Note: the PDK is modified. The flow below ran on ASAP7 with modified .lib files, in which the cells' delays, pin capacitances and power were randomly rescaled. The results are therefore not those of the original ASAP7. The other PDK files (.lef, .gds, wire RC) are unchanged.

===== config.mk =====
export PLATFORM = asap7
export DESIGN_NAME = pc_ctrl_flat
export DESIGN_NICKNAME = d
export VERILOG_FILES = /design/src/rtl/tb4004_pkg.sv /design/src/rtl/pc_ctrl_if.sv /design/src/rtl/pc_addr_calc.sv /design/src/rtl/pc_ctrl.sv /design/src/flat_wrapper.sv
export SDC_FILE = /design/constraint.sdc
export NUM_CORES = 1
export LEC_CHECK = 0
export BUFFER_PORTS_ARGS = -buffer_cell BUFx2_ASAP7_75t_R
export CAP_MARGIN = 5
export CORE_UTILIZATION = 45
export CORNER = TC
export CTS_BUF_LIST = BUFx4_ASAP7_75t_R BUFx8_ASAP7_75t_R
export DETAILED_ROUTE_END_ITERATION = 8
export GPL_TIMING_DRIVEN = 1
export PLACE_DENSITY_LB_ADDON = 0.08
export RECOVER_POWER = 25
export SYNTH_ARGS = -nofsm -noshare
export SYNTH_HDL_FRONTEND = slang
export SYNTH_SLANG_ARGS = --single-unit
export TC_NLDM_LIB_FILES = /design/modified/asap7sc7p5t_AO_RVT_TT_nldm_211120.lib /design/modified/asap7sc7p5t_INVBUF_RVT_TT_nldm_220122.lib /design/modified/asap7sc7p5t_OA_RVT_TT_nldm_211120.lib /design/modified/asap7sc7p5t_SIMPLE_RVT_TT_nldm_211120.lib /design/modified/asap7sc7p5t_SEQ_RVT_TT_nldm_220123.lib

===== constraint.sdc =====
# times in ps, capacitances in fF
create_clock -name clk -period 600 [get_ports clk]
set_input_delay 30 -clock clk [delete_from_list [all_inputs] [get_ports clk]]
set_output_delay 30 -clock clk [all_outputs]
set_load 1 [all_outputs]

===== src/rtl/tb4004_pkg.sv =====
// Shared definitions for the 4004 program-counter sequencer: op codes,
// fault codes, FSM state encoding and the PC/SP widths.
package tb4004_pkg;

  localparam int PC_W = 12;
  localparam int SP_W = 3;

  localparam logic [2:0] OP_INC1 = 3'd0;
  localparam logic [2:0] OP_INC2 = 3'd1;
  localparam logic [2:0] OP_JUN  = 3'd2;
  localparam logic [2:0] OP_JMS  = 3'd3;
  localparam logic [2:0] OP_BBL  = 3'd4;
  localparam logic [2:0] OP_JCN  = 3'd5;
  localparam logic [2:0] OP_JIN  = 3'd6;
  localparam logic [2:0] OP_RSVD = 3'd7;

  localparam logic [1:0] FLT_NONE = 2'b00;
  localparam logic [1:0] FLT_OVF  = 2'b01;
  localparam logic [1:0] FLT_UNF  = 2'b10;

  typedef enum logic [1:0] {
    ST_IDLE     = 2'd0,
    ST_POP_WAIT = 2'd1,
    ST_HALT     = 2'd2
  } state_t;

endpackage


===== src/rtl/pc_ctrl_if.sv =====
// Command handshake between the instruction decoder (master) and the
// PC sequencer (slave).
interface pc_ctrl_if #(
  parameter int PC_W = tb4004_pkg::PC_W
);
  logic            cmdValid;
  logic            cmdReady;
  logic [2:0]      cmdOp;
  logic [PC_W-1:0] cmdAddr;

  modport master (output cmdValid, output cmdOp, output cmdAddr, input cmdReady);
  modport slave  (input cmdValid, input cmdOp, input cmdAddr, output cmdReady);
endinterface


===== src/rtl/pc_addr_calc.sv =====
// Combinational next-PC candidate for every op code, plus the pc+2 return
// address. All arithmetic wraps modulo 2**PC_W.
module pc_addr_calc #(
  parameter int PC_W = tb4004_pkg::PC_W
) (
  input  logic [PC_W-1:0] pc,
  input  logic [2:0]      cmdOp,
  input  logic [PC_W-1:0] cmdAddr,
  output logic [PC_W-1:0] nextPc,
  output logic [PC_W-1:0] pcPlus2
);
  import tb4004_pkg::*;

  logic [PC_W-1:0] pcPlus1;

  assign pcPlus1 = pc + PC_W'(1);
  assign pcPlus2 = pc + PC_W'(2);

  // BBL falls to pc+1, which is exactly the underflow fallback.
  always_comb begin
    // NOTE: default first so no path leaves nextPc unassigned (no latch).
    nextPc = pcPlus1;
    case (cmdOp)
      OP_INC2:        nextPc = pcPlus2;
      OP_JUN, OP_JMS: nextPc = cmdAddr;
      OP_JCN:         nextPc = {pcPlus2[PC_W-1:8], cmdAddr[7:0]};
      OP_JIN:         nextPc = {pcPlus1[PC_W-1:8], cmdAddr[7:0]};
      default:        nextPc = pcPlus1;
    endcase
  end

endmodule


===== src/rtl/pc_ctrl.sv =====
// 4004 program-counter sequencer driving the call/return stack.
// Optional: PC_CTRL_FAULT_HALT_EN makes any stack fault park the FSM in HALT.
module pc_ctrl #(
  parameter int PC_W = tb4004_pkg::PC_W,
  parameter int SP_W = tb4004_pkg::SP_W
) (
  input  logic            clk,
  input  logic            rst,
  pc_ctrl_if.slave        cmd,
  output logic [PC_W-1:0] pc,
  output logic            stkPush,
  output logic            stkPop,
  output logic [PC_W-1:0] stkPcIn,
  input  logic [PC_W-1:0] stkPcOut,
  input  logic [SP_W-1:0] stkSp,
  output logic            fault,
  output logic [1:0]      faultCode
);
  import tb4004_pkg::*;

  state_t          state;
  logic            ready;
  logic [PC_W-1:0] nextPc;
  logic [PC_W-1:0] pcPlus2;
  logic            accept, isJms, isBbl, spFull, spEmpty, ovf, unf;

  pc_addr_calc #(.PC_W(PC_W)) u_calc (
    .pc      (pc),
    .cmdOp   (cmd.cmdOp),
    .cmdAddr (cmd.cmdAddr),
    .nextPc  (nextPc),
    .pcPlus2 (pcPlus2)
  );

  assign cmd.cmdReady = ready;
  assign accept  = cmd.cmdValid && ready;
  assign isJms   = (cmd.cmdOp == OP_JMS);
  assign isBbl   = (cmd.cmdOp == OP_BBL);
  assign spFull  = (stkSp == {SP_W{1'b1}});
  assign spEmpty = (stkSp == '0);
  assign ovf     = isJms && spFull;
  assign unf     = isBbl && spEmpty;

  // Depth pre-check keeps strobes off a full/empty stack; reset masks both.
  assign stkPush = !rst && accept && isJms && !spFull;
  assign stkPop  = !rst && accept && isBbl && !spEmpty;
  assign stkPcIn = pcPlus2;

  // NOTE: non-blocking assignments for all state so every register samples
  // pre-edge values regardless of statement order.
  always_ff @(posedge clk or posedge rst) begin
    if (rst) begin
      state     <= ST_IDLE;
      ready     <= 1'b1;
      pc        <= '0;
      fault     <= 1'b0;
      faultCode <= FLT_NONE;
    end else begin
      case (state)
        ST_IDLE: begin
          if (accept) begin
            if (ovf || unf) begin
              fault <= 1'b1;
              if (!fault) faultCode <= ovf ? FLT_OVF : FLT_UNF;
`ifdef PC_CTRL_FAULT_HALT_EN
              state <= ST_HALT;
              ready <= 1'b0;
`else
              pc    <= nextPc;
`endif
            end else if (isBbl) begin
              state <= ST_POP_WAIT;
              ready <= 1'b0;
            end else begin
              pc <= nextPc;
            end
          end
        end
        ST_POP_WAIT: begin
          // Stack output is registered: popped address is valid now.
          pc    <= stkPcOut;
          state <= ST_IDLE;
          ready <= 1'b1;
        end
        ST_HALT: ready <= 1'b0;
        default: begin
          state <= ST_IDLE;
          ready <= 1'b1;
        end
      endcase
    end
  end

endmodule


===== src/flat_wrapper.sv =====
// flat-port wrapper written by rule: the top's interface ports become plain ports
module pc_ctrl_flat import tb4004_pkg::*;
#(
  parameter int PC_W = tb4004_pkg::PC_W,
  parameter int SP_W = tb4004_pkg::SP_W
)
  (clk, rst, pc, stkPush, stkPop, stkPcIn, stkPcOut, stkSp, fault, faultCode, cmd_cmdValid, cmd_cmdOp, cmd_cmdAddr, cmd_cmdReady);
  pc_ctrl_if #(.PC_W(PC_W)) cmd_i ();
  input  logic clk;
  input  logic rst;
  output logic [PC_W-1:0] pc;
  output logic stkPush;
  output logic stkPop;
  output logic [PC_W-1:0] stkPcIn;
  input  logic [PC_W-1:0] stkPcOut;
  input  logic [SP_W-1:0] stkSp;
  output logic fault;
  output logic [1:0] faultCode;
  input wire logic [$bits(cmd_i.cmdValid)-1:0] cmd_cmdValid;
  input wire logic [$bits(cmd_i.cmdOp)-1:0] cmd_cmdOp;
  input wire logic [$bits(cmd_i.cmdAddr)-1:0] cmd_cmdAddr;
  output wire logic [$bits(cmd_i.cmdReady)-1:0] cmd_cmdReady;
  assign cmd_i.cmdValid = cmd_cmdValid;
  assign cmd_i.cmdOp = cmd_cmdOp;
  assign cmd_i.cmdAddr = cmd_cmdAddr;
  assign cmd_cmdReady = cmd_i.cmdReady;
  pc_ctrl #(.PC_W(PC_W), .SP_W(SP_W)) u_core (.clk(clk), .rst(rst), .cmd(cmd_i), .pc(pc), .stkPush(stkPush), .stkPop(stkPop), .stkPcIn(stkPcIn), .stkPcOut(stkPcOut), .stkSp(stkSp), .fault(fault), .faultCode(faultCode));
endmodule

===== asap7_excerpts/config.mk =====
# Some lines of asap7/config.mk
# The design's config.mk overrides what is set with ?=.
export DONT_USE_CELLS          = *x1p*_ASAP7* *xp*_ASAP7*
export DONT_USE_CELLS          += SDF* ICG*
export PLACE_DENSITY ?= 0.60
export MIN_ROUTING_LAYER       ?= M2
export MIN_CLK_ROUTING_LAYER   ?= M4
export MAX_ROUTING_LAYER       ?= M7

===== asap7_excerpts/tech.lef =====
# Some lines of asap7/lef/asap7_tech_1x_201209.lef
LAYER M2
  TYPE ROUTING ;
  DIRECTION HORIZONTAL ;
  WIDTH 0.018 ;
  PITCH 0.045 0.036 ;
END M2
LAYER M3
  TYPE ROUTING ;
  DIRECTION VERTICAL ;
  PITCH 0.036 ;
  WIDTH 0.018 ;
END M3
LAYER M4
  TYPE ROUTING ;
  DIRECTION HORIZONTAL ;
  PITCH 0.048 ;
  WIDTH 0.024 ;
END M4
LAYER M5
  TYPE ROUTING ;
  DIRECTION VERTICAL ;
  PITCH 0.048 ;
  WIDTH 0.024 ;
END M5
LAYER M6
  TYPE ROUTING ;
  DIRECTION HORIZONTAL ;
  PITCH 0.064 ;
  WIDTH 0.032 ;
END M6
LAYER M7
  TYPE ROUTING ;
  DIRECTION VERTICAL ;
  PITCH 0.064 ;
  WIDTH 0.032 ;
  TYPE ROUTING ;
  DIRECTION VERTICAL ;
END M7
# Some lines of asap7/lef/asap7sc7p5t_28_R_1x_220121a.lef
SITE asap7sc7p5t
  CLASS CORE ;
  SIZE 0.054 BY 0.270 ;
END asap7sc7p5t

===== asap7_excerpts/setRC.tcl =====
# Some lines of asap7/setRC.tcl
# kohm/um and fF/um, for estimates until the routed wires are extracted.
set_layer_rc -layer M2 -resistance 4.62311E-02 -capacitance 1.84542E-01
set_layer_rc -layer M3 -resistance 3.63251E-02 -capacitance 1.53955E-01
set_layer_rc -layer M4 -resistance 2.03083E-02 -capacitance 1.89434E-01
set_layer_rc -layer M5 -resistance 1.93005E-02 -capacitance 1.71593E-01
set_layer_rc -layer M6 -resistance 1.18619E-02 -capacitance 1.76146E-01
set_layer_rc -layer M7 -resistance 1.25311E-02 -capacitance 1.47030E-01
set_wire_rc -signal -resistance 3.23151E-02 -capacitance 1.73323E-01
set_wire_rc -clock -resistance 5.13971E-02 -capacitance 1.44549E-01

===== asap7_excerpts/modified/cells.lib =====
/* modified .lib: these are not the original PDK's values */
/* Excerpt of the modified library that the flow read. Cells: for some kinds of gate, the type with
   the most instances after synthesis of the first run. Some cells of the worst setup path after
   synthesis of the first run are included. Some of that path's arcs have their delay table, with
   only the index points near the path's slews and loads. Of an arc's conditions, only those that
   set its delay on the path are kept. Further tables are examples, with their first few index
   points only. All files have the units and conditions of the first. Everything else is left out.
   */
/* /design/modified/asap7sc7p5t_AO_RVT_TT_nldm_211120.lib (modified) */
library (asap7sc7p5t_AO_RVT_TT_nldm_211120) {
  delay_model : table_lookup;
  capacitive_load_unit (1,ff);
  leakage_power_unit : "1pW";
  time_unit : "1ps";
  voltage_unit : "1V";
  nom_voltage : 0.7;
  lu_table_template (delay_template_7x7_x1) {
    variable_1 : input_net_transition;
    variable_2 : total_output_net_capacitance;
  }
  cell (AO21x1_ASAP7_75t_R) {
    area : 0.08748;
    leakage_power () {
      value : 78.8665;
    }
    pin (Y) {
      direction : output;
      function : "(A1 * A2) + (B)";
    }
    pin (A1) {
      direction : input;
      capacitance : 0.700592;
      rise_capacitance : 0.700592;
      fall_capacitance : 0.689824;
    }
    pin (A2) {
      direction : input;
      capacitance : 0.718225;
      rise_capacitance : 0.718225;
      fall_capacitance : 0.717709;
    }
    pin (B) {
      direction : input;
      capacitance : 0.719129;
      rise_capacitance : 0.711283;
      fall_capacitance : 0.719129;
    }
  }
  cell (AO221x1_ASAP7_75t_R) {
    area : 0.1458;
    pin (Y) {
      direction : output;
      function : "(A1 * A2) + (B1 * B2) + (C)";
      timing () {
        related_pin : "A2";
        timing_sense : positive_unate;
        timing_type : combinational;
        when : "(A1 * B1 * !B2 * !C)";
        cell_fall (delay_template_7x7_x1) {
          index_1 ("10, 20");
          index_2 ("0.72, 1.44");
          values ( \
            "35.6496, 39.8184", \
            "38.2336, 42.408" \
          );
        }
      }
    }
    pin (A1) {
      direction : input;
      capacitance : 0.594607;
      rise_capacitance : 0.5858;
      fall_capacitance : 0.594607;
    }
    pin (A2) {
      direction : input;
      capacitance : 0.551384;
      rise_capacitance : 0.548594;
      fall_capacitance : 0.551384;
    }
    pin (B1) {
      direction : input;
      capacitance : 0.652473;
      rise_capacitance : 0.652233;
      fall_capacitance : 0.652473;
    }
    pin (B2) {
      direction : input;
      capacitance : 0.611042;
      rise_capacitance : 0.611042;
      fall_capacitance : 0.60405;
    }
    pin (C) {
      direction : input;
      capacitance : 0.606889;
      rise_capacitance : 0.598818;
      fall_capacitance : 0.606889;
    }
  }
}
/* /design/modified/asap7sc7p5t_INVBUF_RVT_TT_nldm_220122.lib (modified) */
library (asap7sc7p5t_INVBUF_RVT_TT_nldm_211120) {
  lu_table_template (delay_template_7x7_x1) {
    variable_1 : input_net_transition;
    variable_2 : total_output_net_capacitance;
  }
  cell (BUFx2_ASAP7_75t_R) {
    area : 0.0729;
    leakage_power () {
      value : 73.67;
    }
    pin (Y) {
      direction : output;
      function : "A";
    }
    pin (A) {
      direction : input;
      capacitance : 0.603735;
      rise_capacitance : 0.603735;
      fall_capacitance : 0.60368;
    }
  }
  cell (BUFx3_ASAP7_75t_R) {
    area : 0.08748;
    pin (Y) {
      direction : output;
      function : "A";
      timing () {
        related_pin : "A";
        timing_sense : positive_unate;
        timing_type : combinational;
        cell_fall (delay_template_7x7_x1) {
          index_1 ("10, 20, 40");
          index_2 ("5.76, 11.52, 23.04");
          values ( \
            "19.4589, 24.797, 34.9549", \
            "22.3782, 27.5809, 37.7294", \
            "27.5343, 32.8922, 42.9451" \
          );
        }
      }
    }
    pin (A) {
      direction : input;
      capacitance : 0.711437;
      rise_capacitance : 0.711437;
      fall_capacitance : 0.71141;
    }
  }
  cell (INVx1_ASAP7_75t_R) {
    area : 0.04374;
    leakage_power () {
      value : 27.1142;
    }
    pin (Y) {
      direction : output;
      function : "!A";
      timing () {
        related_pin : "A";
        timing_sense : negative_unate;
        timing_type : combinational;
        cell_rise (delay_template_7x7_x1) {
          index_1 ("5, 10");
          index_2 ("0.72, 1.44");
          values ( \
            "4.62779, 6.59364", \
            "5.82857, 7.78265" \
          );
        }
      }
    }
    pin (A) {
      direction : input;
      capacitance : 0.60133;
      rise_capacitance : 0.60133;
      fall_capacitance : 0.601058;
    }
  }
}
/* /design/modified/asap7sc7p5t_OA_RVT_TT_nldm_211120.lib (modified) */
library (asap7sc7p5t_OA_RVT_TT_nldm_211120) {
  lu_table_template (delay_template_7x7_x1) {
    variable_1 : input_net_transition;
    variable_2 : total_output_net_capacitance;
  }
  cell (OA21x2_ASAP7_75t_R) {
    area : 0.10206;
    leakage_power () {
      value : 71.1288;
    }
    pin (Y) {
      direction : output;
      function : "(A1 * B) + (A2 * B)";
      timing () {
        related_pin : "A1";
        timing_sense : positive_unate;
        timing_type : combinational;
        cell_rise (delay_template_7x7_x1) {
          index_1 ("5, 10");
          index_2 ("1.44, 2.88");
          values ( \
            "17.8797, 21.0058", \
            "19.1689, 22.2929" \
          );
        }
      }
    }
    pin (A1) {
      direction : input;
      capacitance : 0.615699;
      rise_capacitance : 0.607331;
      fall_capacitance : 0.615699;
    }
    pin (A2) {
      direction : input;
      capacitance : 0.649229;
      rise_capacitance : 0.648156;
      fall_capacitance : 0.649229;
    }
    pin (B) {
      direction : input;
      capacitance : 0.635646;
      rise_capacitance : 0.635646;
      fall_capacitance : 0.627273;
    }
  }
}
/* /design/modified/asap7sc7p5t_SIMPLE_RVT_TT_nldm_211120.lib (modified) */
library (asap7sc7p5t_SIMPLE_RVT_TT_nldm_211120) {
  lu_table_template (delay_template_7x7_x1) {
    variable_1 : input_net_transition;
    variable_2 : total_output_net_capacitance;
  }
  power_lut_template (power_template_7x7_x1) {
    variable_1 : input_transition_time;
    variable_2 : total_output_net_capacitance;
  }
  cell (AND2x2_ASAP7_75t_R) {
    area : 0.08748;
    leakage_power () {
      value : 115.335;
    }
    pin (Y) {
      direction : output;
      function : "(A * B)";
      timing () {
        related_pin : "A";
        timing_sense : positive_unate;
        timing_type : combinational;
        cell_rise (delay_template_7x7_x1) {
          index_1 ("5, 10, 20");
          index_2 ("1.44, 2.88, 5.76");
          values ( \
            "19.2292, 22.775, 28.9356", \
            "20.4278, 23.963, 30.1472", \
            "22.7123, 26.2414, 32.4099" \
          );
        }
      }
      internal_power () {
        related_pin : "B";
        rise_power (power_template_7x7_x1) {
          index_1 ("5, 10, 20");
          index_2 ("1.44, 2.88, 5.76");
          values ( \
            "0.290661, 0.30382, 0.317294", \
            "0.285047, 0.298061, 0.311844", \
            "0.274934, 0.282487, 0.294507" \
          );
        }
      }
    }
    pin (A) {
      direction : input;
      capacitance : 0.45916;
      rise_capacitance : 0.45916;
      fall_capacitance : 0.446598;
    }
    pin (B) {
      direction : input;
      capacitance : 0.500006;
      rise_capacitance : 0.499724;
      fall_capacitance : 0.500006;
    }
  }
  cell (NAND2x1_ASAP7_75t_R) {
    area : 0.08748;
    leakage_power () {
      value : 45.6178;
    }
    pin (Y) {
      direction : output;
      function : "(!A) + (!B)";
      timing () {
        related_pin : "A";
        timing_sense : negative_unate;
        timing_type : combinational;
        cell_rise (delay_template_7x7_x1) {
          index_1 ("5, 10");
          index_2 ("0.72, 1.44");
          values ( \
            "10.2733, 13.2079", \
            "11.9716, 15.0025" \
          );
        }
      }
    }
    pin (A) {
      direction : input;
      capacitance : 1.28724;
      rise_capacitance : 1.28724;
      fall_capacitance : 1.24016;
    }
    pin (B) {
      direction : input;
      capacitance : 1.28743;
      rise_capacitance : 1.2855;
      fall_capacitance : 1.28743;
    }
  }
  cell (NOR2x1_ASAP7_75t_R) {
    area : 0.08748;
    leakage_power () {
      value : 46.7758;
    }
    pin (Y) {
      direction : output;
      function : "(!A * !B)";
      timing () {
        related_pin : "A";
        timing_sense : negative_unate;
        timing_type : combinational;
        cell_rise (delay_template_7x7_x1) {
          index_1 ("5, 10");
          index_2 ("0.72, 1.44, 2.88");
          values ( \
            "9.21118, 11.9957, 17.4812", \
            "10.7035, 13.51, 19.024" \
          );
        }
      }
    }
    pin (A) {
      direction : input;
      capacitance : 1.12152;
      rise_capacitance : 1.07939;
      fall_capacitance : 1.12152;
    }
    pin (B) {
      direction : input;
      capacitance : 1.13924;
      rise_capacitance : 1.13924;
      fall_capacitance : 1.13648;
    }
  }
  cell (OR3x1_ASAP7_75t_R) {
    area : 0.08748;
    leakage_power () {
      value : 73.102;
    }
    pin (Y) {
      direction : output;
      function : "(A) + (B) + (C)";
    }
    pin (A) {
      direction : input;
      capacitance : 0.550103;
      rise_capacitance : 0.550103;
      fall_capacitance : 0.548153;
    }
    pin (B) {
      direction : input;
      capacitance : 0.514348;
      rise_capacitance : 0.503821;
      fall_capacitance : 0.514348;
    }
    pin (C) {
      direction : input;
      capacitance : 0.514614;
      rise_capacitance : 0.503105;
      fall_capacitance : 0.514614;
    }
  }
  cell (OR4x1_ASAP7_75t_R) {
    area : 0.10206;
    pin (Y) {
      direction : output;
      function : "(A) + (B) + (C) + (D)";
      timing () {
        related_pin : "C";
        timing_sense : positive_unate;
        timing_type : combinational;
        cell_fall (delay_template_7x7_x1) {
          index_1 ("5, 10, 20");
          index_2 ("1.44, 2.88");
          values ( \
            "43.24, 50.3853", \
            "44.3802, 51.5156", \
            "46.58, 53.696" \
          );
        }
      }
    }
    pin (A) {
      direction : input;
      capacitance : 0.554443;
      rise_capacitance : 0.554443;
      fall_capacitance : 0.551023;
    }
    pin (B) {
      direction : input;
      capacitance : 0.513225;
      rise_capacitance : 0.503199;
      fall_capacitance : 0.513225;
    }
    pin (C) {
      direction : input;
      capacitance : 0.509433;
      rise_capacitance : 0.499437;
      fall_capacitance : 0.509433;
    }
    pin (D) {
      direction : input;
      capacitance : 0.527526;
      rise_capacitance : 0.515957;
      fall_capacitance : 0.527526;
    }
  }
  cell (OR5x1_ASAP7_75t_R) {
    area : 0.11664;
    pin (Y) {
      direction : output;
      function : "(A) + (B) + (C) + (D) + (E)";
      timing () {
        related_pin : "C";
        timing_sense : positive_unate;
        timing_type : combinational;
        cell_fall (delay_template_7x7_x1) {
          index_1 ("40, 80, 160");
          index_2 ("0.72, 1.44, 2.88");
          values ( \
            "54.0242, 58.9502, 66.7857", \
            "60.9132, 65.9917, 74.0639", \
            "71.1344, 76.4381, 84.73" \
          );
        }
      }
    }
    pin (A) {
      direction : input;
      capacitance : 0.480495;
      rise_capacitance : 0.480495;
      fall_capacitance : 0.479226;
    }
    pin (B) {
      direction : input;
      capacitance : 0.43679;
      rise_capacitance : 0.426085;
      fall_capacitance : 0.43679;
    }
    pin (C) {
      direction : input;
      capacitance : 0.435246;
      rise_capacitance : 0.424233;
      fall_capacitance : 0.435246;
    }
    pin (D) {
      direction : input;
      capacitance : 0.435831;
      rise_capacitance : 0.425048;
      fall_capacitance : 0.435831;
    }
    pin (E) {
      direction : input;
      capacitance : 0.470528;
      rise_capacitance : 0.458963;
      fall_capacitance : 0.470528;
    }
  }
  cell (TIEHIx1_ASAP7_75t_R) {
    area : 0.04374;
    leakage_power () {
      value : 0.429648;
    }
    pin (H) {
      direction : output;
      function : "1";
    }
  }
  cell (XNOR2x1_ASAP7_75t_R) {
    area : 0.17496;
    pin (Y) {
      direction : output;
      function : "(A * B) + (!A * !B)";
      timing () {
        related_pin : "B";
        timing_sense : positive_unate;
        timing_type : combinational;
        when : "A";
        cell_fall (delay_template_7x7_x1) {
          index_1 ("10, 20, 40");
          index_2 ("0.72, 1.44");
          values ( \
            "21.2855, 23.9724", \
            "25.1926, 27.8839", \
            "31.6303, 34.3713" \
          );
        }
      }
    }
    pin (A) {
      direction : input;
      capacitance : 1.80828;
      rise_capacitance : 1.76877;
      fall_capacitance : 1.80828;
    }
    pin (B) {
      direction : input;
      capacitance : 1.80446;
      rise_capacitance : 1.79147;
      fall_capacitance : 1.80446;
    }
  }
  cell (XNOR2x2_ASAP7_75t_R) {
    area : 0.16038;
    leakage_power () {
      value : 132.461;
    }
    pin (Y) {
      direction : output;
      function : "(A * B) + (!A * !B)";
      internal_power () {
        related_pin : "B";
        when : "!A";
        rise_power (power_template_7x7_x1) {
          index_1 ("5, 10, 20");
          index_2 ("1.44, 2.88");
          values ( \
            "0.661083, 0.671664", \
            "0.655738, 0.665881", \
            "0.647868, 0.65801" \
          );
        }
      }
    }
    pin (A) {
      direction : input;
      capacitance : 1.15746;
      rise_capacitance : 1.15239;
      fall_capacitance : 1.15746;
    }
    pin (B) {
      direction : input;
      capacitance : 1.11901;
      rise_capacitance : 1.11901;
      fall_capacitance : 0.994566;
    }
  }
}
/* /design/modified/asap7sc7p5t_SEQ_RVT_TT_nldm_220123.lib (modified) */
library (asap7sc7p5t_SEQ_RVT_TT_nldm_220123) {
  lu_table_template (delay_template_7x7) {
    variable_1 : input_net_transition;
    variable_2 : total_output_net_capacitance;
  }
  power_lut_template (passive_power_template_7x1) {
    variable_1 : input_transition_time;
  }
  cell (DFFASRHQNx1_ASAP7_75t_R) {
    area : 0.37908;
    leakage_power () {
      value : 115.422;
    }
    pin (QN) {
      direction : output;
      function : "IQN";
      timing () {
        related_pin : "CLK";
        timing_sense : non_unate;
        timing_type : rising_edge;
        cell_fall (delay_template_7x7) {
          index_1 ("5, 10, 20");
          index_2 ("2.88, 5.76, 11.52");
          values ( \
            "61.8388, 74.1937, 94.0792", \
            "63.4298, 75.7845, 95.6745", \
            "66.5217, 78.8787, 98.7703" \
          );
        }
      }
    }
    pin (CLK) {
      direction : input;
      capacitance : 0.50456;
      rise_capacitance : 0.50456;
      fall_capacitance : 0.502595;
      internal_power () {
        when : "(!D * !RESETN * !SETN * !QN)";
        rise_power (passive_power_template_7x1) {
          index_1 ("5, 10");
          values ( \
            "0.363139, 0.359187" \
          );
        }
      }
    }
    pin (D) {
      direction : input;
      capacitance : 0.61223;
      rise_capacitance : 0.61223;
      fall_capacitance : 0.609043;
    }
    pin (RESETN) {
      direction : input;
      capacitance : 0.806371;
      rise_capacitance : 0.806371;
      fall_capacitance : 0.803683;
    }
    pin (SETN) {
      direction : input;
      capacitance : 1.1766;
      rise_capacitance : 1.17419;
      fall_capacitance : 1.1766;
    }
    ff (IQN,IQNN) {
      clear : "!SETN";
      clocked_on : "CLK";
      next_state : "!D";
      preset : "!RESETN";
    }
  }
}

Results with the modified .lib:
Cells and area after synthesis of the first run, for the excerpt's cell types
Instances and area
  INVx1: number 25, area 1.094 µm²
  DFFASRHQNx1: number 17, area 6.444 µm²
  AND2x2: number 14, area 1.225 µm²
  AO21x1: number 13, area 1.137 µm²
  OR3x1: number 11, area 0.962 µm²
  XNOR2x2: number 10, area 1.604 µm²
  BUFx2: number 10, area 0.729 µm²
  AO221x1: number 9, area 1.312 µm²
  OA21x2: number 7, area 0.714 µm²
  OR4x1: number 7, area 0.714 µm²
  NAND2x1: number 6, area 0.525 µm²
  NOR2x1: number 6, area 0.525 µm²
  XNOR2x1: number 2, area 0.350 µm²
  OR5x1: number 2, area 0.233 µm²
  BUFx3: number 1, area 0.087 µm²
  TIEHIx1: number 1, area 0.044 µm²
  other types (18): number 53, area 6.386 µm²
  total: number 194, area 24.086 µm²

Worst setup path after synthesis of the first run, arc by arc
OpenSTA, ideal clock, no wires.
Launch
  path type: reg-to-reg
  clock arrival at the launching flip-flop: 0.0 ps
Arcs
  DFFASRHQNx1: pins CLK->QN, edge in and out rise->fall, input transition 0.0 ps, load capacitance 4.67 fF, arc delay 67.9 ps, arrival at the output 67.9 ps
  OR5x1: pins C->Y, edge in and out fall->fall, input transition 45.5 ps, load capacitance 0.71 fF, arc delay 54.9 ps, arrival at the output 122.8 ps
  BUFx3: pins A->Y, edge in and out fall->fall, input transition 17.7 ps, load capacitance 7.32 fF, arc delay 23.1 ps, arrival at the output 146.0 ps
  OR4x1: pins C->Y, edge in and out fall->fall, input transition 16.7 ps, load capacitance 1.80 fF, arc delay 47.7 ps, arrival at the output 193.6 ps
  XNOR2x1: pins B->Y, edge in and out fall->fall, input transition 23.4 ps, load capacitance 0.55 fF, arc delay 25.6 ps, arrival at the output 219.3 ps
  AO221x1: pins A2->Y, edge in and out fall->fall, input transition 12.8 ps, load capacitance 0.65 fF, arc delay 36.0 ps, arrival at the output 255.2 ps
  AO221x1: pins B1->Y, edge in and out fall->fall, input transition 13.7 ps, load capacitance 0.61 fF, arc delay 33.1 ps, arrival at the output 288.4 ps
End of the path
  arrival time: 288.4 ps
  data required time: 592.2 ps
  setup slack: 303.9 ps

Results with the modified .lib:
==> reports/results.txt, run 1 <==
run status -> completed
yosys synthesis warning count -> 1
# H-tree levels -> 1
DR DRC count -> 0
Required @ worst endpoint -> 570 ps
PortBufs -> 62
Power Total -> 0.310 mW
DR vias -> 2,203
Design Area, Final -> 30.3 µm²
gr usage total -> 8.62%
Area contributors post-synth -> DFFASRHQNx1 (27%), XNOR2x2 (6.7%), AO221x1 (5.4%)
die area -> 86.8 µm²
worst skew pair latency -> 42 ps
Clock Skew -> 2.73 ps
# clock sinks -> 17
worst hold slack -> 4.73 ps
Worst path slowest cell -> OR5x1
Final Slew Violations -> 0
Iter 0 DRT Violations -> 61
CTS clk-pin slew, worst paths -> 18 ps
CTS Buffer Depth -> 2
cell family with most CP delay -> simple AND/OR/NAND/NOR gates
Synth Instances -> 194
Crit Path Class -> reg -> out
Mapped Area -> 24.1 µm²
internal reg-to-reg setup slack -> 256 ps
detailed-router iteration count before antenna repair -> 3
setup ws final -> 245 ps
crit start category -> flip-flop
grt total ovfl -> 0
layout cell share with drive strength beyond 1 -> 43.4%
post-synthesis cell type count -> 34
TritonCTS clock tree -> built
clock root buffer -> BUFx4
leak pwr -> 11.9 nW
starting density of the core -> 47.1%
WP buf/inv -> 1
power density over cell area -> 10,200 nW/µm²
global-route wire length before repair -> 960 µm
Slew HR -> 54.4%
vias in the first global route -> 2,059
RSZ-0062 raised after global routing -> no
Area Overhead vs Synth -> 25.7%
Detail Route Antenna Nets -> 0
Post-CTS Resized -> 0
crit path DAT -> 325 ps
Die X -> 9.32 µm
# nets final -> 299
detailed-placement wirelength estimate -> 473 µm
WL per Instance -> 1.97 µm
mean post-synth cell area -> 0.124 µm²
Ant. Diodes -> 0
# IOs -> 63
Via density -> 6.95
HP Start -> stkPcOut[10]
Worst Hold Class -> in -> reg
Fin. Hold Viols -> 0
clock buffer count from CTS -> 3
setup slack at placement -> 263 ps
Cell Rows -> 26
Finish-stage setup viols -> 0
Hold Crit Depth -> 3
post-CTS setup buffer count -> 0
largest area contributor in the netlist -> DFFASRHQNx1
Crit Reg-Reg Endpoint -> u_core.pc[11]
max incr delay on CP -> 93 ps
placed cell count -> 312
worst-path maximum fanout -> 10
Final Cycle Share -> 59.1%
CP cell instances -> OR5x1, NOR3x1, XNOR2x2, BUFx2
FF-to-FF path depth -> 5
gp weighted congestion -> 0.533
Setup crit end kind -> primary output
fin crit period -> 355 ps
Finished Core Util -> 59.2%
Cell Area, Placed -> 29.9 µm²
Seq cells post-synth -> 17
Core ar. -> 51.2 µm²
Die H -> 9.32 µm
maximum clock frequency -> 2820 MHz
slew at the pin closest to its max-slew limit -> 146 ps
Setup TNS -> 0 ps
largest net degree at the start of global routing -> 20
max_cap viols -> 0
Worst Hold End -> u_core.pc[10]
Seq/Total Area, Yosys -> 26.8%
Synth top area share -> 26.8%
post-route insts no fill -> 317
VDD IR-drop max -> 1.88 mV
RR Startpoint -> u_core.pc[1]
final wirelength -> 624 µm
-- area by class of cell --
type	count	area, µm²
Clock inverter	1	0.0437
Tie cell	17	0.744
Timing Repair Buffer	63	4.59
Sequential cell	17	6.44
Tap cell	52	1.52
Inverter	25	1.09
Multi-Input combinational cell	139	15.5
Clock buffer	3	0.306
Fill cell	311	20.9
-- sequential cells by signal, indices dropped and copies added, names as in the netlist --
register             flops
u_core.cmd.cmdReady      1
u_core.pc               12
u_core.fault             1
u_core.state             1
u_core.faultCode         2
-- cell usage in the layout, fill, tap and decap left out, types with 5 or more instances in the layout --
cell,n
BUFx2,63
INVx1,26
DFFASRHQNx1,17
TIEHIx1,17
AND2x2,14
AO21x1,13
OR3x1,11
AND3x1,10
XNOR2x2,10
AO221x1,9
OR4x1,7
OA21x2,7
NOR2x1,6
NAND2x1,6
OAI21x1,6
OR2x2,5
OA211x2,5
AO32x1,5
-- power breakdown --
part	switching, mW	internal (mW)	total (mW)	leakage (nW)
registers	0.0258	0.0712	0.0971	1.16
clock network	0.0121	0.0130	0.0251	0.207
logic	0.0687	0.119	0.188	10.5
-- tightest hold or removal path: cells and delay by family --
family	cells	cell delay, ps
buffers and inverters	1	12
AO/OA/AOI/OAI	1	8
AND/OR/NAND/NOR	1	10
-- cells in the mapped netlist --
cell type    number
AND2x2           14
AND3x1           10
AND4x1            4
AND5x1            1
AO211x2           1
AO21x1           13
AO221x1           9
AO222x2           1
AO22x1            1
AO32x1            5
AOI211x1          2
AOI21x1           2
BUFx2            10
BUFx3             1
BUFx6f            1
DFFASRHQNx1      17
INVx1            25
NAND2x1           6
NOR2x1            6
NOR3x1            1
OA211x2           5
OA21x2            7
OA22x2            4
OA31x2            1
OAI21x1           6
OAI22x1           2
OR2x2             5
OR3x1            11
OR4x1             7
OR5x1             2
TIEHIx1           1
XNOR2x1           2
XNOR2x2          10
XOR2x2            1
-- cells by family after synthesis --
group | count (synthesis) | share of synthesized area, %
simple gates | 67 | 25.7
compound gates | 59 | 30.1
buf+inv | 37 | 8.54
flops | 17 | 26.8
xor+xnor | 13 | 8.78
other cells | 1 | 0.182
-- routing by layer --
| layer | global-route usage (%) | vias to the layer above | routed length (µm) |
|---|---|---|---|
| M7 | 0 | - | 0 |
| M2 | 19.1 | 1178 | 228 |
| M1 | - | 823 | - |
| M5 | 2.55 | 0 | 30 |
| M4 | 3.52 | 34 | 67 |
| M6 | 0 | 0 | 0 |
| M3 | 16.9 | 168 | 297 |
-- worst max path at each step --
stage                 startpoint            end  slack, ps  depth (start not counted)
floorplan           u_core.pc[3]  u_core.pc[11]        304                          6
global placement    u_core.pc[1]  u_core.pc[11]        265                          5
detailed placement  u_core.pc[1]  u_core.pc[11]        263                          5
CTS                 u_core.pc[1]    stkPcIn[11]        250                          4
global route        u_core.pc[1]    stkPcIn[11]        238                          4
finish              u_core.pc[1]    stkPcIn[11]        245                          4
-- timing repair --
item                                    in CTS  in global routing
endpoints found under the hold margin        1                  0
endpoints found under the setup margin       0                  0
hold buffers                                 1                  0
(Power assumes the default switching activity.)
==> run 2, diff against run 1 <==
- clock period: 600 -> 290 ps (I/O delays scaled with it)
Results with the modified .lib:
==> run 2 against run 1 <==
Effect of this change: cell count increased by 7.9%; combinational power grew 140%; total power grew 120%; die area unchanged; clock power grew 120%; setup slack got worse by 240 ps; highest routed layer unchanged.
==> reports/results.txt, run 2 (synthesis results as in run 1) <==
# IOs -> 63 (unchanged)
clock buffer count from CTS -> 3 (unchanged)
detailed-placement wirelength estimate -> 505 µm (+6.7%)
WL per Instance -> 1.90 µm (-3.3%)
Worst path slowest cell -> OR5x1
crit start category -> flip-flop
max incr delay on CP -> 71 ps (-22 ps)
Clock Skew -> 2.63 ps (-0.0968 ps)
max_cap viols -> 0 (unchanged)
RR Startpoint -> u_core.pc[3]
Final Slew Violations -> 0 (unchanged)
internal power -> 0.457 mW (+120%)
Iter 0 DRT Violations -> 54 (-11%)
Finish-stage setup viols -> 0 (unchanged)
CP endpoint -> u_core.pc[10]
# clock sinks -> 17 (unchanged)
max reg flops -> 12 (unchanged)
Crit Reg-Reg Endpoint -> u_core.pc[10]
power density over cell area -> 21,200 nW/µm² (+110%)
internal reg-to-reg setup slack -> 4 ps (-252 ps)
CTS clk-pin slew, worst paths -> 19 ps (about the same)
global-route wire length before repair -> 991 µm (+3.2%)
Required @ worst endpoint -> 316 ps (-254 ps)
crit path DAT -> 312 ps (-13 ps)
Most flops, register -> u_core.pc
Die X -> 9.32 µm (unchanged)
slew at the pin closest to its max-slew limit -> 75.8 ps (-70.3 ps)
Final Cycle Share -> 98.6%
Switch Pwr -> 0.230 mW (+120%)
top flop regs -> u_core.pc (12), u_core.faultCode (2)
final wirelength -> 651 µm (+4.3%)
most frequent cells in the layout -> BUFx2 (71), INVx1 (25), BUFx3 (17), DFFASRHQNx1 (17), TIEHIx1 (17)
maximum clock frequency -> 3500 MHz
grt total ovfl -> 0 (unchanged)
gr usage total -> 8.96% (+0.34 points)
worst-path maximum fanout -> 4 (-6)
# H-tree levels -> 1 (unchanged)
register share of total power -> 25.6% (-5.7 points)
Critical Path Source -> u_core.pc[3]
Core ar. -> 51.2 µm² (unchanged)
Finished Core Util -> 63.3% (+4.1 points)
# nets final -> 324 (+8.4%)
RSZ-0062 raised after global routing -> yes
DR DRC count -> 0 (unchanged)
Crit Path Class -> reg -> reg
clock root buffer -> BUFx4
Fin. Hold Viols -> 0 (unchanged)
Clk network pwr share -> 7.9% (-0.2 points)
CP cell instances -> OR5x1, BUFx3, OR4x1, XNOR2x2, AO211x2, OAI22x1
setup slack at placement -> 3.48 ps (-259 ps)
leak pwr -> 13.5 nW (+14%)
run status -> completed
setup ws final -> 3.97 ps (-241 ps)
Die H -> 9.32 µm (unchanged)
largest net degree at the start of global routing -> 19 (-5.0%)
detailed-router iteration count before antenna repair -> 3 (unchanged)
Net Sw Frac -> 33.5% (-0.90 points)
fin crit period -> 286 ps
placed cell count -> 328 (+5.1%)
Cell Rows -> 26 (unchanged)
starting density of the core -> 47.1% (unchanged)
Setup crit end kind -> flip-flop
CTS Buffer Depth -> 2 (unchanged)
Area Overhead vs Synth -> 34.4%
die area -> 86.8 µm² (unchanged)
worst skew pair latency -> 42 ps (about the same)
Ant. Diodes -> 0 (unchanged)
Fill cells -> 314 (+0.96%)
Post-CTS Resized -> 0 (unchanged)
Via density -> 6.70 (-3.5%)
DR vias -> 2,293 (+4.1%)
PortBufs -> 62 (unchanged)
FF-to-FF path depth -> 6 (+1)
gp weighted congestion -> 0.539 (+1.1%)
layout cell share with drive strength beyond 1 -> 48.6% (+5.2 points)
vias in the first global route -> 2,098 (+1.9%)
post-route insts no fill -> 342 (+7.9%)
VDD IR-drop max -> 3.01 mV (+61%)
Detail Route Antenna Nets -> 0 (unchanged)
commonest non-fill, non-tap cell in the layout -> BUFx2
combinational power share -> 66.5% (+5.9 points)
Slew HR -> 76.3% (+22 points)
Worst Hold Class -> in -> reg
TritonCTS clock tree -> built
==> run 2: cell types whose count changed in the layout (fill, tap and decap cells not counted) <==
| cell | before | now |
|---|---|---|
| BUFx3 | 0 | 17 |
| INVx1 | 26 | 25 |
| INVx3 | 0 | 1 |
| BUFx2 | 63 | 71 |
==> run 2: how the worst min path moves through the flow <==
stage                         endpoint  cells after the start        start
final                     u_core.pc[6]                      2  stkPcOut[6]
after global routing      u_core.pc[2]                      2  stkPcOut[2]
after CTS                 u_core.pc[8]                      4          rst
after detailed placement  u_core.pc[8]                      3  stkPcOut[8]
after global placement    u_core.pc[8]                      3  stkPcOut[8]
after floorplan           u_core.pc[8]                      2  stkPcOut[8]
==> run 2: routing by layer <==
metal  routed length [µm]  track usage, %  up-vias
M1                      -               -      873
M2                    250            20.3     1221
M3                    301            17.3      155
M4                     68            3.23       44
M5                     31            2.99        0
M6                      0               0        0
M7                      0               0        -
==> run 2: layout make-up <==
type	instances	area (µm²)	area share, %
well taps	52	1.52	4.68
clock inverters	1	0.0729	0.225
inverters	25	1.09	3.38
repair buffers	88	6.66	20.6
clock buffers	3	0.306	0.946
tie cells	17	0.744	2.30
flip-flops and latches	17	6.44	19.9
multi-input cells	139	15.5	48.0
==> run 2: power by group through the flow <==
stage | sequential (mW) | clock (mW) | combinational, mW
2_1_floorplan | 0.180 | 0 | 0.311
3_3_place_gp | 0.178 | 0 | 0.452
3_5_place_dp | 0.178 | 0 | 0.453
4_1_cts | 0.176 | 0.0545 | 0.457
5_1_grt | 0.179 | 0.0563 | 0.471
6_report | 0.176 | 0.0545 | 0.457
==> run 2: through the flow <==
stage               cell area [µm²]  total power [mW]  setup TNS (ps)  hold slack, ps
global placement               31.3             0.630               0            28.5
detailed placement             31.3             0.632               0            29.0
global route                   32.4             0.706           -3.35           0.594
CTS                            32.1             0.687               0           0.538
finish                         32.4             0.687               0           0.300
floorplan                      24.8             0.491           -5.64            14.8
==> run 2: what timing repair did <==
action,CTS,global route
setup endpoints to repair,0,2
hold endpoints to repair,22,3
hold buffers,7,1
setup buffers,0,2
==> run 2: critical path, delay by kind of cell, from the launching register on <==
kind            cells  cell delay, ps
simple gates        2             109
flops               1              60
buf+inv             1              23
compound gates      2              42
xor+xnor            1              35
==> run 3, diff against run 2 <==
- CORE_UTILIZATION: 45 -> 25
Results with the modified .lib:
==> run 3 against run 2 <==
Effect of this change: clock skew shrank 0.14 ps; core utilization shrank 29 points; combinational power shrank 2%; largest power group unchanged; non-clock buffer count shrank 2; clock-buffer cell count is the same; setup slack lost 1.4 ps; register-to-register slack is essentially flat; hold slack gained 0.50 ps.
==> reports/results.txt, run 3 (synthesis results as in run 1) <==
setup ws final -> 2.54 ps (-1.43 ps)
Detail Route Antenna Nets -> 0 (unchanged)
Via density -> 6.23 (-7.0%)
Fin. Hold Viols -> 0 (unchanged)
# H-tree levels -> 1 (unchanged)
Required @ worst endpoint -> 327 ps (+11 ps)
worst hold slack -> 0.800 ps (+0.500 ps)
commonest non-fill, non-tap cell in the layout -> BUFx2
crit path DAT -> 324 ps (+12 ps)
detailed-placement wirelength estimate -> 586 µm (+16%)
# clock sinks -> 17 (unchanged)
leak pwr -> 13.4 nW (-1.1%)
final wirelength -> 743 µm (+14%)
detailed-router iteration count before antenna repair -> 2 (-1)
Core ar. -> 95.0 µm² (+86%)
starting density of the core -> 25.4% (-22 points)
Post-CTS Resized -> 0 (unchanged)
worst-path maximum fanout -> 5 (+1)
DR DRC count -> 0 (unchanged)
largest net degree at the start of global routing -> 19 (unchanged)
layout cell share with drive strength beyond 1 -> 48.3% (-0.36 points)
Slew HR -> 75.8% (-0.54 points)
Final Slew Violations -> 0 (unchanged)
max_cap viols -> 0 (unchanged)
# IOs -> 63 (unchanged)
maximum clock frequency -> 3480 MHz (-0.50%)
Design Area, Final -> 32.8 µm² (+1.3%)
gr usage total -> 6.55% (-2.4 points)
top flop regs -> u_core.pc (12), u_core.faultCode (2)
Finish-stage setup viols -> 0 (unchanged)
run status -> completed
Cell Rows -> 36 (+38%)
clock buffer count from CTS -> 3 (unchanged)
Die X -> 11.8 µm (+27%)
max reg flops -> 12 (unchanged)
Die H -> 11.8 µm (+27%)
gp weighted congestion -> 0.541 (+0.39%)
VDD IR-drop max -> 3.73 mV (+24%)
placed cell count -> 348 (+6.1%)
Cell Area, Placed -> 31.8 µm² (+1.9%)
setup slack at placement -> 3.25 ps (-0.227 ps)
Final Cycle Share -> 99.1% (+0.49 points)
grt total ovfl -> 0 (unchanged)
# nets final -> 322 (-0.62%)
Ant. Diodes -> 0 (unchanged)
DR vias -> 2,244 (-2.1%)
most frequent cells in the layout -> BUFx2 (70), INVx1 (25), DFFASRHQNx1 (17), TIEHIx1 (17), BUFx3 (16)
Crit Path Class -> reg -> reg
Iter 0 DRT Violations -> 50 (-7.4%)
RSZ-0062 raised after global routing -> yes
worst skew pair latency -> 42 ps (about the same)
vias in the first global route -> 2,207 (+5.2%)
power density over cell area -> 20,800 nW/µm² (-2.1%)
Most flops, register -> u_core.pc
WL per Instance -> 2.06 µm (+8.4%)
fin crit period -> 287 ps (+1.43 ps)
Clock Skew -> 2.49 ps (-0.142 ps)
Setup crit end kind -> flip-flop
CTS Buffer Depth -> 2 (unchanged)
Worst Hold Class -> in -> reg
Area Overhead vs Synth -> 36.2%
post-route insts no fill -> 360 (+5.3%)
clock root buffer -> BUFx4
global-route wire length before repair -> 1130 µm (+14%)
PortBufs -> 62 (unchanged)
die area -> 140 µm² (+61%)
slew at the pin closest to its max-slew limit -> 77.5 ps (+1.74 ps)
crit start category -> flip-flop
TritonCTS clock tree -> built
CTS clk-pin slew, worst paths -> 19 ps (about the same)
run 3: routing by layer:
metal	track usage [%]	vias to the layer above	routed length, µm
M2	15.3	1232	313
M3	12.9	105	348
M7	0	-	0
M5	1.60	0	31
M1	-	871	-
M4	2.15	36	49
M6	0	0	0
run 3: final timing paths:
kind	start	to	slack, ps	cells past startpoint
worst max-delay path	u_core.pc[3]	u_core.pc[11]	3	5
worst min-delay path	stkPcOut[11]	u_core.pc[11]	0.8	2
worst max register to register	u_core.pc[3]	u_core.pc[11]	3	5
worst min register to register	u_core.faultCode[0]	u_core.faultCode[0]	51	1
max in group asynchronous	rst	u_core.cmd.cmdReady	242	4
min in group asynchronous	rst	u_core.pc[11]	7	4
run 3: report_power, final:
part           internal [mW]  switching [mW]
Sequential             0.147          0.0341
Clock                 0.0283          0.0258
Combinational          0.276           0.170
run 3: critical path, cell delays in order (launching register included):
cell and delay [ps]:
DFFASRHQNx1 60, OR5x1 73, OR4x1 52, XNOR2x1 27, AO221x1 36, AO221x1 33
run 3: through the flow:
step	TNS (ps)	power [mW]	util, %
floorplan	-5.64	0.491	-
global placement	0	0.631	33.5
detailed placement	0	0.631	33.5
CTS	0	0.686	34.5
global route	-6.37	0.707	34.5
finish	0	0.681	34.5
run 3: timing repair:
| action | 4_1_cts | 5_1_grt |
|---|---|---|
| setup endpoints to repair | 0 | 2 |
| hold buffers | 7 | 0 |
| endpoints found under the hold margin | 22 | 0 |
| setup buffers | 0 | 1 |
run 3: cell type report:
class | count | area [µm²]
fill | 535 | 62.2
multi-input combinational | 139 | 15.5
timing repair buffer | 86 | 6.50
sequential | 17 | 6.44
tap | 72 | 2.10
inverter | 25 | 1.09
tie | 17 | 0.744
clock buffer | 3 | 0.306
clock inverter | 1 | 0.0729
